===== src/rtl/gcd_pkg.sv =====
// gcd_pkg: shared state encoding and mux-select constants for the GCD datapath and controller
package gcd_pkg;

    typedef enum logic [1:0] {
        IDLE = 2'd0,
        CALC = 2'd1,
        DONE = 2'd2
    } state_e;

    localparam logic [1:0] A_SEL_IN  = 2'd0;
    localparam logic [1:0] A_SEL_B   = 2'd1;
    localparam logic [1:0] A_SEL_SUB = 2'd2;
    localparam logic       B_SEL_IN  = 1'b0;
    localparam logic       B_SEL_A   = 1'b1;

endpackage


===== src/rtl/gcd_perf_counter.sv =====
// gcd_perf_counter: saturating up-counter with synchronous clear and increment
// Ports: clk, reset (async active-high), clr_i (clear to 0), inc_i (count up one), cnt_o (count, sticks at all-ones)
module gcd_perf_counter #(
    parameter int CNT_W = 16
) (
    input  logic             clk,
    input  logic             reset,
    input  logic             clr_i,
    input  logic             inc_i,
    output logic [CNT_W-1:0] cnt_o
);

    logic [CNT_W-1:0] cnt_q, cnt_d;

    always_comb cnt_d = clr_i ? '0 : (inc_i && cnt_q != {CNT_W{1'b1}}) ? cnt_q + CNT_W'(1) : cnt_q;

    always_ff @(posedge clk or posedge reset) begin
        if (reset) cnt_q <= '0;
        else       cnt_q <= cnt_d;
    end

    assign cnt_o = cnt_q;

endmodule


===== src/rtl/gcd_unit_ctrl.sv =====
// gcd_unit_ctrl: IDLE/CALC/DONE controller sequencing Euclid-by-subtraction on the GCD datapath
// Ports: clk, reset (async active-high); in_val/in_rdy request handshake; out_val/out_rdy response handshake;
//        sel_A/sel_B/en_A/en_B datapath mux selects and register enables; is_A_lt_B/is_B_neq_0 datapath status;
//        busy_cycles CALC-cycle count of the last/current transaction.
// Config: define GCD_CTRL_PERF_EN to build the busy-cycle counter; otherwise busy_cycles is tied to 0.
module gcd_unit_ctrl
    import gcd_pkg::*;
#(
    parameter int CNT_W = 16
) (
    input  logic             clk,
    input  logic             reset,
    input  logic             in_val,
    output logic             in_rdy,
    output logic             out_val,
    input  logic             out_rdy,
    output logic [1:0]       sel_A,
    output logic             sel_B,
    output logic             en_A,
    output logic             en_B,
    input  logic             is_A_lt_B,
    input  logic             is_B_neq_0,
    output logic [CNT_W-1:0] busy_cycles
);

    state_e state_q, state_d;

    always_ff @(posedge clk or posedge reset) begin
        if (reset) state_q <= IDLE;
        else       state_q <= state_d;
    end

    // Outputs are gated by reset so the handshake and enables go quiet
    // the moment reset rises, not at the next edge.
    always_comb begin
        state_d = state_q;
        in_rdy  = 1'b0;
        out_val = 1'b0;
        en_A    = 1'b0;
        en_B    = 1'b0;
        sel_A   = A_SEL_IN;
        sel_B   = B_SEL_IN;
        if (!reset) begin
            case (state_q)
                IDLE: begin
                    in_rdy = 1'b1;
                    if (in_val) begin
                        en_A    = 1'b1;
                        en_B    = 1'b1;
                        state_d = CALC;
                    end
                end
                CALC: begin
                    if (is_A_lt_B) begin
                        en_A  = 1'b1;
                        en_B  = 1'b1;
                        sel_A = A_SEL_B;
                        sel_B = B_SEL_A;
                    end else if (is_B_neq_0) begin
                        en_A  = 1'b1;
                        sel_A = A_SEL_SUB;
                    end else begin
                        state_d = DONE;
                    end
                end
                DONE: begin
                    out_val = 1'b1;
                    state_d = out_rdy ? IDLE : DONE;
                end
                default: state_d = IDLE;
            endcase
        end
    end

`ifdef GCD_CTRL_PERF_EN
    gcd_perf_counter #(
        .CNT_W(CNT_W)
    ) u_perf (
        .clk  (clk),
        .reset(reset),
        .clr_i(in_val && in_rdy),
        .inc_i(state_q == CALC),
        .cnt_o(busy_cycles)
    );
`else
    assign busy_cycles = '0;
`endif

endmodule

===== config.mk =====
export PLATFORM = ihp-sg13g2
export DESIGN_NAME = gcd_unit_ctrl
export DESIGN_NICKNAME = d
export VERILOG_FILES = /design/src/rtl/gcd_pkg.sv /design/src/rtl/gcd_perf_counter.sv /design/src/rtl/gcd_unit_ctrl.sv
export SDC_FILE = /design/constraint.sdc
export NUM_CORES = 1
export LEC_CHECK = 0
export ABC_CLOCK_PERIOD_IN_PS = 800
export BUFFER_PORTS_ARGS = -buffer_cell sg13g2_buf_4
export CAP_MARGIN = 20
export CORE_AREA = 18 18 81 84
export CTS_CLUSTER_SIZE = 4
export DETAILED_ROUTE_END_ITERATION = 16
export DIE_AREA = 0 0 99 102
export HOLD_SLACK_MARGIN = 0.1
export PLACE_DENSITY = 0.3
export SLEW_MARGIN = 5
export SYNTH_ARGS = -nofsm -noshare
export SYNTH_HDL_FRONTEND = slang
export SYNTH_HIERARCHICAL = 1
export SYNTH_SLANG_ARGS = --single-unit

===== constraint.sdc =====
create_clock -name clk -period 0.8 [get_ports clk]
set_input_delay 0.04 -clock clk [delete_from_list [all_inputs] [get_ports clk]]
set_output_delay 0.04 -clock clk [all_outputs]
set_load 0.005 [all_outputs]

===== ihp-sg13g2_excerpts/config.mk =====
# From ihp-sg13g2/config.mk (excerpt)
# A value set with ?= is a default, which the design's own settings replace.
export DONT_USE_CELLS += \
sg13g2_lgcp_1 \
sg13g2_sighold \
sg13g2_slgcp_1 \
sg13g2_dfrbp_2
export CORE_MARGIN ?= 17.5
export PLACE_DENSITY ?= 0.65
export MIN_ROUTING_LAYER    ?= Metal2
export MAX_ROUTING_LAYER    ?= Metal5

===== ihp-sg13g2_excerpts/tech.lef =====
# From ihp-sg13g2/lef/sg13g2_tech.lef (excerpt)
LAYER Metal2
  TYPE ROUTING ;
  DIRECTION VERTICAL ;
  PITCH 0.48 ;
  WIDTH 0.20 ;
END Metal2
LAYER Metal3
  TYPE ROUTING ;
  DIRECTION HORIZONTAL ;
  PITCH 0.42 ;
  WIDTH 0.20 ;
END Metal3
LAYER Metal4
  TYPE ROUTING ;
  DIRECTION VERTICAL ;
  PITCH 0.48 ;
  WIDTH 0.20 ;
END Metal4
LAYER Metal5
  TYPE ROUTING ;
  DIRECTION HORIZONTAL ;
  PITCH 0.42 ;
  WIDTH 0.20 ;
END Metal5
# From ihp-sg13g2/lef/sg13g2_stdcell.lef (excerpt)
SITE CoreSite
  CLASS CORE ;
  SIZE 0.48 BY 3.78 ;
END CoreSite

===== ihp-sg13g2_excerpts/setRC.tcl =====
# From ihp-sg13g2/setRC.tcl (excerpt)
# Resistance in kohm and capacitance in pF, per um of wire. Final timing uses extracted values instead.
set_layer_rc -layer Metal2 -resistance 2.53519E-03 -capacitance 1.69121E-04
set_layer_rc -layer Metal3 -resistance 1.54329E-03 -capacitance 1.82832E-04
set_layer_rc -layer Metal4 -resistance 6.31424E-04 -capacitance 1.66454E-04
set_layer_rc -layer Metal5 -resistance 6.84051E-04 -capacitance 8.57431E-05
set_wire_rc -signal -resistance 2.07259E-03 -capacitance 1.73072E-04
set_wire_rc -clock -resistance 2.48603E-03 -capacitance 1.44812E-04

===== ihp-sg13g2_excerpts/cells.lib =====
/* An excerpt, not the whole library; the values are those that the flow read. Cells: for some kinds
   of gate, the type with the most total area after synthesis (run 1). Some cells of the worst setup
   path after synthesis (run 1) are included. Delay tables are given for some arcs of that path, cut
   to the rows and columns near its slews and loads. Where several tables fit an arc's edges, the
   slowest sets its delay; tables that set no delay on this path are left out. Everything else is
   left out. */
/* ihp-sg13g2/lib/sg13g2_stdcell_typ_1p20V_25C.lib */
library (sg13g2_stdcell_typ_1p20V_25C) {
  delay_model : table_lookup;
  capacitive_load_unit (1,pf);
  leakage_power_unit : "1pW";
  time_unit : "1ns";
  voltage_unit : "1V";
  nom_temperature : 25;
  nom_voltage : 1.2;
  operating_conditions (sg13g2_stdcell_typ_1p20V_25C) {
    process : 1;
    temperature : 25;
    voltage : 1.2;
  }
  lu_table_template (TIMING_DELAY_7x7ds1) {
    variable_1 : input_net_transition;
    variable_2 : total_output_net_capacitance;
  }
  cell (sg13g2_buf_1) {
    area : 7.2576;
    cell_leakage_power : 110.317;
    pin (X) {
      direction : "output";
      function : "A";
    }
    pin (A) {
      direction : "input";
      capacitance : 0.00226339;
    }
  }
  cell (sg13g2_dfrbpq_1) {
    area : 48.9888;
    cell_leakage_power : 510.516;
    pin (Q) {
      direction : "output";
      function : "IQ";
      timing () {
        related_pin : "CLK";
        timing_sense : non_unate;
        timing_type : rising_edge;
        cell_fall (TIMING_DELAY_7x7ds1) {
          index_1 ("0.0186, 0.0966");
          index_2 ("0.001, 0.0234, 0.039, 0.0648");
          values ( \
            "0.154285, 0.209118, 0.243731, 0.300859", \
            "0.191894, 0.246853, 0.281603, 0.338701" \
          );
        }
      }
    }
    pin (CLK) {
      direction : "input";
      capacitance : 0.00276968;
    }
    pin (D) {
      direction : "input";
      capacitance : 0.00141962;
    }
    pin (RESET_B) {
      direction : "input";
      capacitance : 0.00508666;
    }
    ff (IQ,IQN) {
      clear : "RESET_B'";
      clocked_on : "CLK";
      next_state : "D";
    }
  }
  cell (sg13g2_inv_1) {
    area : 5.4432;
    cell_leakage_power : 63.0032;
    pin (Y) {
      direction : "output";
      function : "!(A)";
    }
    pin (A) {
      direction : "input";
      capacitance : 0.00286745;
    }
  }
  cell (sg13g2_nand2_1) {
    area : 7.2576;
    cell_leakage_power : 81.2456;
    pin (Y) {
      direction : "output";
      function : "!(A*B)";
      timing () {
        related_pin : "B";
        timing_sense : negative_unate;
        timing_type : combinational;
        cell_fall (TIMING_DELAY_7x7ds1) {
          index_1 ("0.0186, 0.0966");
          index_2 ("0.001, 0.0234");
          values ( \
            "0.0350609, 0.128175", \
            "0.0596944, 0.16506" \
          );
        }
      }
    }
    pin (A) {
      direction : "input";
      capacitance : 0.00288593;
    }
    pin (B) {
      direction : "input";
      capacitance : 0.00297812;
    }
  }
  cell (sg13g2_nor3_2) {
    area : 16.3296;
    pin (Y) {
      direction : "output";
      function : "!(A+B+C)";
      timing () {
        related_pin : "A";
        timing_sense : negative_unate;
        timing_type : combinational;
        cell_rise (TIMING_DELAY_7x7ds1) {
          index_1 ("0.0186, 0.0966");
          index_2 ("0.001, 0.0468");
          values ( \
            "0.0698204, 0.274513", \
            "0.0948904, 0.301871" \
          );
        }
      }
    }
    pin (A) {
      direction : "input";
      capacitance : 0.00575969;
    }
    pin (B) {
      direction : "input";
      capacitance : 0.0057518;
    }
    pin (C) {
      direction : "input";
      capacitance : 0.00557185;
    }
  }
  cell (sg13g2_o21ai_1) {
    area : 9.072;
    cell_leakage_power : 126.64;
    pin (Y) {
      direction : "output";
      function : "!((A1+A2)*B1)";
      timing () {
        related_pin : "B1";
        timing_sense : negative_unate;
        timing_type : combinational;
        when : "(!A1 * A2)";
        cell_rise (TIMING_DELAY_7x7ds1) {
          index_1 ("0.0186, 0.0966");
          index_2 ("0.001, 0.0234");
          values ( \
            "0.0262113, 0.103863", \
            "0.049992, 0.147256" \
          );
        }
      }
    }
    pin (A1) {
      direction : "input";
      capacitance : 0.00337155;
    }
    pin (A2) {
      direction : "input";
      capacitance : 0.0033406;
    }
    pin (B1) {
      direction : "input";
      capacitance : 0.00320963;
    }
  }
}

# Yosys cells after proc, flatten, opt, wreduce, memory -nomap -nowiden
# Cells that the tools add are included.
# word_totals
register_bits,2
input_bits,6
out_inout_bits,23
wordCells,32
# op_classes
n_eq_ne,5
bitwise_logic,1
reduce_logical,2
muxes,23
# ops
cell,n
$mux 2,8
$mux 1,12
$ne 2x2->1 const B,3
$pmux 2 s3,1
$pmux 1 s2,2
$reduce_and 4->1,1
$eq 2x1->1 const B,1
$eq 2x2->1 const B,1
$logic_not 2->1,1
$not 1->1,1

# Depth between registers and ports, before layout
# Gate-level depths: netlist (run 1).
# logic_depth
ltp_word,4
mapped_depth,3
depth_no_buf,3

# Worst setup path after synthesis (run 1)
# No wires, ideal clock.
# synth_path
path_type,register to register
startpoint,reg state_q[0]
endpoint,reg state_q[0]
setup_ps,127
path_buffers,0
path_stages_with_launch,4
synth_period_minus_slack_ps,557
t_required_ps,673
arrival_ps,430
slack_ps,243
cell_sequence,dfrbpq_1 -> nor3_2 -> nand2_1 -> o21ai_1
# synth_between
elab_chain_len,3
word_cells_on_any_way,8
cone_classes,eq/ne: 5; mux: 1; reduce/logical: 2
# synth_lines
element,line,rtl
start: declaration,gcd_unit_ctrl.sv:26,"state_e state_q, state_d;"
start signal: assignment,gcd_unit_ctrl.sv:30,else state_q <= state_d;
$eq 2x1->1 / $logic_not 2->1 (equally long branches),gcd_unit_ctrl.sv:44,case (state_q)
$ne 2x2->1 (no source line),-,
$reduce_and 4->1 (no source line),-,
# Several ways; a longest one is shown, not always the timed one.
# A chain may end at the register's enable or synchronous reset.

# Final worst setup path (run 1)
# layout_path
startpoint,reg state_q[1]
endpoint,out sel_A[1]
# layout_between
elab_chain_len,3
# layout_lines
element,line,rtl
$eq 2x1->1,gcd_unit_ctrl.sv:44,
$mux 2,gcd_unit_ctrl.sv:44,
$mux 2,gcd_unit_ctrl.sv:43,if (!reset) begin
end: declaration,gcd_unit_ctrl.sv:17,"output logic [1:0] sel_A,"
# Every way passes these cells.

# Use of the excerpt's cells after synthesis (run 1)
# synth_cells_by_type
cell_type,n,total_area_um2
buf_1,17,123.4
dfrbpq_1,2,98.0
nand2_1,6,43.5
o21ai_1,3,27.2
inv_1,4,21.8
nor3_2,1,16.3
types not in the excerpt (8),10,98.0
total,43,428.2

# Slew, load and delay along the worst setup path after synthesis (run 1)
# No wires, ideal clock.
# synth_launch
path_type,register to register
launch_clock_arrival_ns,0.0000
# synth_arcs
cell_type,arc,edge_in_out,input_transition_ns,fanout,load_pF,cell_delay_ns
dfrbpq_1,CLK->Q,rise->fall,0.0000,8,0.0258,0.2055
nor3_2,A->Y,fall->rise,0.0860,2,0.0081,0.1235
nand2_1,B->Y,rise->fall,0.0904,1,0.0031,0.0676
o21ai_1,B1->Y,fall->rise,0.0382,1,0.0014,0.0337
# synth_capture
arrival_ns,0.4303
t_required_ns,0.6732
slack_ns,0.2429

==> results of run 1 <==
## stage by stage
step,utilization (%),hold slack (ns)
CTS,15.7,0.126
global route,15.9,0.129
floorplan,-,0.104
detailed placement,14.7,0.213
global placement,14.7,0.233
finish,15.9,0.122
## final timing paths
check,from,to,cells past startpoint
setup / recovery,state_q[1],sel_A[1],4
setup reg to reg,state_q[0],state_q[0],3
hold / removal,reset,state_q[0],3
min in group asynchronous,reset,state_q[0],2
hold reg to reg,state_q[1],state_q[1],2
max in group asynchronous,reset,state_q[1],2
## power breakdown
part | internal (mW) | switching, mW
sequential | 0.194 | 0.0418
combinational | 0.115 | 0.0965
clock | 0.0725 | 0.0314
total | 0.382 | 0.170
## final cells by class
type / count / area (µm²) / area share [%]
clock buffer: 3 / 27.2 / 4.27
inverter: 4 / 23.6 / 3.70
tie: 16 / 116 / 18.2
timing repair buffer: 13 / 191 / 29.9
multi-input combinational: 19 / 178 / 27.9
sequential: 2 / 102 / 16.0
## Yosys cell counts, drive strengths merged
cell type | count | area [µm²]
nand2 | 6 | 43.5
nor2 | 2 | 18.1
or2 | 1 | 9.07
buf | 17 | 123
inv | 4 | 21.8
tielo | 1 | 7.26
and3 | 1 | 12.7
nor3 | 3 | 34.5
o21ai | 3 | 27.2
dfrbpq | 2 | 98.0
a21oi | 3 | 32.7
## tightest hold or removal path: stages
cell and delay, ns:
buf_4 0.07, a21oi_2 0.04, o21ai_1 0.06
## timing repair
action	in CTS	in global routing
hold buffers	1	0
endpoints found under the hold margin	1	0
setup endpoints to repair	0	4
resized for setup	0	3
## per-layer routing
metal | GRT usage, % | vias up | part of all wire (%) | wire length, µm
Metal3 | 2.94 | 0 | 40 | 499
Metal4 | 0 | 0 | 0 | 0
Metal5 | 0 | - | 0 | 0
Metal1 | - | 131 | - | -
Metal2 | 4.42 | 81 | 60 | 744
## kinds of logic (layout without fill, tap and decap cells)
kind of cell / count (synthesis) / count (layout) / synth area share (%)
AO/OA/AOI/OAI: 6 / 6 / 14.0
buffers and inverters: 21 / 20 / 33.9
flip-flops: 2 / 2 / 22.9
other: 1 / 16 / 1.69
AND/OR/NAND/NOR: 13 / 13 / 27.5
==> results by stage, run 1 <==
Critical path:
- Across all register-to-register paths, the minimum setup slack is about 0.21 ns.
- STA puts the critical path data required time at approximately 0.76 ns.
- The cell at the slowest stage of the critical path is dfrbpq_2.
- For this run, the slowest stage of the critical path takes 0.20 ns.
- The number of buffers and inverters on the critical path is 1.
- The worst setup path is launched from a register.
- Walking the worst path, the cells encountered are nor2_2 > nand2_1 > nor3_1 > buf_4.
- The worst-path maximum fanout is 4.
- STA classifies the critical path endpoint as an output port.
- The cell family with the largest share of critical-path delay is simple AND/OR/NAND/NOR gates.
- At the worst endpoint, the arrival time is 0.70 ns.
- The worst setup path is of the reg -> out kind.

Die:
- Row generation in the floorplan step produced 17 rows.
- The initial cell density of the core is 10.7%.
- The core area is 4010 µm².
- The die covers around 10,000 µm².
- The die width is 99 µm.
- The overall die height is 102 µm.
- The well-tap cell count is 0.
- 29 I/O pins were placed.

STA:
- The number of pins with negative max-slew slack in the final report came to 0.
- The worst slew margin relative to its limit is 95.6%.
- The least setup slack across all paths after layout is 0.0647 ns.
- The transition time at the pin with the least slew margin is 0.109 ns.
- The hold violation count in the final report is 0.
- The clock period could shrink to roughly 0.74 ns.
- The max-fanout violation count came to 0.
- The clock arrives with 0.000270 ns of skew.
- The worst path uses approximately 92% of the clock period.
- Derived from the worst setup path, the maximum achievable clock frequency is about 1400 MHz.
- The accumulated negative setup slack is 0 ns.
- Setup repair after global routing left no endpoint under its margin.
- The number of setup violations in the final report is 0.

Clocking:
- At the later pin of the worst-skew pair, clock insertion delay measures 0.13 ns.
- The count of buffers added by post-CTS timing repair for setup is 0.
- The number of levels the H-tree was split into is 1.
- The clock tree from TritonCTS is done.
- In this run, CTS created clock tree buffers numbering 3.
- In this run the clock root is driven by a buf_2.
- The number of sinks driven by the clock tree is 2.
- Clock-pin slew was measured on the worst setup and hold paths at 0.02 ns.
- Counting along the longest clock path gives a buffer depth of 2.

Route:
- The number of nets still failing antenna checks after routing is 0.
- After detailed routing, the total wire length is 1240 µm.
- The number of vias per cell is ~3.7.
- The total DRC errors in the routed layout is 0.
- The count of TritonRoute iterations in the first routing pass is 2.
- The number of DRC markers in iteration 0 is 11.
- For this block, the via count after detailed routing is 212.
- After detailed routing, the average wire length per cell comes to 21.8 µm.

Finish:
- Counting the fill cells in the layout gives about 310.
- The post-layout net count is 65.
- The most common cell after layout, fill and taps aside is tielo.
- The area growth from synthesis to layout is 48.7%.
- The share of cells above drive strength 1 is 36.8%.
- The summed area of non-filler cells in the final layout is ~640 µm².
- 0 antenna diodes ended up in the layout.
- The largest registers in the layout are state_q x2.
- The register with the most flip-flops in the layout has 2 of them.
- state_q holds more flip-flops than any other register.
- The non-filler instance count after layout is 57.
- The top cell types in the final layout, fill and taps aside, are tielo (16), buf_4 (12), nand2_1 (6).

Pwr:
- Across the VDD grid, the largest voltage drop is roughly 2.5 mV.
- The areal power density over the cells is a little under 900 nW/µm².
- After layout, the design draws a total of between 0.5 and 0.6 mW.
- Summed over all cells, the static leakage comes to 211 nW.

Hold path:
- The worst hold path belongs to the class in -> reg.

Placement:
- The area of placed instances is approximately 590 µm².
- The setup slack at placement is 0.180 ns.
- Detailed placement ended at an HPWL of 1130 µm.
- The routability-driven placement congestion ratio is between 0.4 and 0.5.
- The number of cells after detailed placement is 53.
- During placement, the flow inserted port buffers numbering 12.

Synthesis:
- After synthesis, flip-flops and latches occupy 22.9% of the total area.
- The count of yosys warnings during synthesis is 3.
- Dividing the synthesized area by the synthesized cell count gives about 10 µm².
- The synthesized netlist contains 14 unique library cells.
- The post-synth design cell area is 428 µm².
- The instance count of the mapped netlist is 43.
- The register bit total from synthesis is 2.

Outcome:
- The run finished with clean final reports.

Job:
- The tool flagged a number of max-cap violations equal to 0.

Global route:
- The number of antenna violations at the first check in global routing is 0.
- The total congestion overflow is 0.
- Global routing consumed, over all layers together, 1.80% of the routing resources.
- Entering global routing, the biggest net connects 9 pins.
- The first-pass GRT wire length is around 1800 µm.
- The via count of the first global-routing pass came to between 200 and 300.
No activity file was read; power rests on OpenSTA's default activity.
==> run 2: changes to the inputs <==
- ABC_CLOCK_PERIOD_IN_PS: 800 -> not set
- HOLD_SLACK_MARGIN: 0.1 -> not set
- MAX_ROUTING_LAYER: not set -> Metal4
==> run 2 against run 1 <==
Compared with the run above:
- clock-buffer cell count stayed put
- wire length about the same
- combinational power about the same
- clock skew hardly changed
- register-to-register slack is essentially flat
- via count grew 0.47%
- critical path depth unchanged
- largest cell class is now multi-input combinational cells
- highest routed layer unchanged
==> results by stage, run 2 (synthesis gave the netlist of run 1 again) <==
STA:
- At the pin with the least slew margin, the transition time is 0.112 ns.
- The hold slack is 0.0870 ns.
- The ratio of final minimum period to clock period is 92.0%.
- Based on the critical path, the design can be clocked at up to 1360 MHz.
- The hold violation count in the final report is 0.
- The minimum clock period after layout is 0.736 ns.
- The setup skew after layout is roughly 0.00015 ns.
- In the final timing run, aggregate negative setup slack is 0 ns.
- Setup repair after global routing left no endpoint under its margin.
- The worst slew margin relative to its limit is 95.5%.
- Setup violations remaining at the end of the flow were counted as 0.
- The max-fanout violation count is 0.
- The number of pins with negative max-slew slack in the final report is 0.

Placement:
- The estimated wirelength of the detail-placed design is about 1100 µm.
- Input and output buffers added on the ports amount to 12.
- Once placement completed, the tool counted placed cells totaling between 50 and 60.
- The area of placed instances is 588 µm².
- Routability-driven placement finished with a final weighted congestion of 0.593.

Pwr:
- The areal power density over the cells is roughly 880 nW/µm².
- For this design the static power due to leakage is 212 nW.
- The design internal power is roughly 0.38 mW.
- IR analysis of the VDD net gives a maximum drop of around 2.5 mV.
- The switching power is 0.169 mW.
- The clock share of power is 19.1%.
- The fraction of power consumed by sequential logic is 42.9%.
- The switching part of the total power is a little under a third.
- Per report_power, the combinational group accounts for 38.1% of the total.

Route:
- The count of nets left with antenna violations once routing finished came out at 0.
- The detailed router finished its first iteration with 9 violations.
- The routed design has 1240 µm of wire.
- The vias after detailed routing is 213.
- Detailed routing placed a total of 500 µm of wire on Metal3.
- The Metal2 routed wirelength after detailed routing is 743 µm.
- The first detailed-routing pass ran for 2 iterations.
- The post-detailed-route wirelength per cell is 22.2 µm.
- The total DRC errors in the routed layout is 0.
- The sum of Metal4 wire segment lengths after detailed routing is 0 µm.
- After detailed routing, the number of vias per cell comes to 3.80.

Finish:
- The area growth from synthesis to layout is 44.9%.
- The library cell used most frequently in the layout, excluding fill and tap cells, is tielo.
- Cells fill between 10% and 20% of the core in the end.
- In the final layout, the registers with the most flip-flops are state_q x2.
- With fillers left out, the area of the finished cells amounts to 621 µm².
- After filler insertion, the fill cell instance count of the layout stands at 311.
- In the layout the commonest cells are tielo (16), buf_4 (12), nand2_1 (6).
- The flip-flop count of the largest register after layout is 2.
- The net count of the finished layout is 64.
- The top register by number of flip-flops is state_q.
- The post-route netlist has 37.5% of its cells at a drive strength greater than 1.
- The repair_antennas step left the layout with diodes totalling 0.
- The non-filler instance count after layout is between 50 and 60.

Clocking:
- The number of sinks driven by the clock tree is 2.
- The number of buffers between clock root and the deepest sink is 2.
- The count of hold-fix buffers inserted at cts is 0.
- In this run the clock root is driven by a buf_2.
- TritonCTS built the clock tree.
- The clock latency at the later pin of the worst-skew pair is 0.13 ns.
- The clock-pin transition on the worst setup and hold timing paths is roughly 0.02 ns.
- After clock tree synthesis, the setup repair step added 0 buffers.
- In this run the number of H-tree levels came out at 1.
- In this run, post-CTS repair resized a total of 0 instances.
- Buffers inserted during clock tree synthesis total 3.

Global route:
- The total congestion overflow is 0.
- Entering global routing, the biggest net connects 9 pins.
- The overall global routing resource usage is between 2 and 3%.
- The via count of the first global-routing pass came to 257.
- The first global-routing pass estimated 1870 µm of wire.
- The number of antenna violations at the first check in global routing came to 0.

Die:
- The well-tap cell count is 0.
- The die is just under 100 µm wide.
- The count of standard-cell rows is 17.
- The die covers 10,100 µm².
- The core area is 4010 µm².
- The overall die height is 102 µm.
- The initial cell density of the core is roughly a tenth.
- The total I/O pin count is 29.

Critical path:
- Data on the critical path arrives at its endpoint at 0.70 ns.
- The critical path is of the reg -> out type.
- The worst setup path is launched from a register.
- The endpoint type of the worst setup path is an output port.
- Of all nets on the critical path, the largest fanout is 4.
- The required time reported for the critical path endpoint is 0.76 ns.

Outcome:
- The run finished with clean final reports.

Job:
- The count of max-cap constraint violations is 0.

Hold path:
- The class of the worst hold path is in -> reg.
==> run 2: changes by cell type in the layout (fill, tap and decap cells not counted) <==
cell and delta:
dlygate4sd3_1 -1
==> run 2: cell type report <==
cell class | instances | area (µm²) | share of cell area [%]
Clock buffer | 3 | 27.2 | 4.39
Inverter | 4 | 23.6 | 3.80
Multi-Input combinational cell | 19 | 178 | 28.7
Sequential cell | 2 | 102 | 16.4
Tie cell | 16 | 116 | 18.7
Timing Repair Buffer | 12 | 174 | 28.1
==> run 2: worst paths after layout <==
kind	startpoint	end	slack (ns)	cells after the start
min	in_val	state_q[0]	0.09	3
min in group asynchronous	reset	state_q[1]	0.18	2
max in group asynchronous	reset	state_q[0]	0.60	2
max	state_q[1]	sel_A[1]	0.06	4
max reg2reg	state_q[0]	state_q[0]	0.22	3
min reg2reg	state_q[1]	state_q[1]	0.33	2
==> run 2: worst max-delay path, cell delays in order, from the launching register on <==
cell and delay [ns]:
dfrbpq_2 0.20, nor2_2 0.07, nand2_1 0.08, nor3_1 0.10, buf_4 0.12
==> run 2: routing by layer <==
layer	track usage (%)	share of wire, %
Metal2	4.56	60
Metal5	-	0
Metal3	2.90	40
Metal4	0	0
==> run 2: per-stage QoR <==
step,setup slack (ns),power [mW]
2_1_floorplan,0.243,0.331
3_3_place_gp,0.176,0.440
3_5_place_dp,0.180,0.439
4_1_cts,0.0403,0.545
5_1_grt,0.0106,0.603
6_report,0.0643,0.549
==> run 2: power by group through the flow <==
stage	Clock, mW	Sequential (mW)	Combinational (mW)
4_1_cts	0.106	0.227	0.212
2_1_floorplan	0	0.218	0.113
5_1_grt	0.119	0.245	0.239
3_3_place_gp	0	0.226	0.214
3_5_place_dp	0	0.229	0.209
6_report	0.105	0.235	0.209
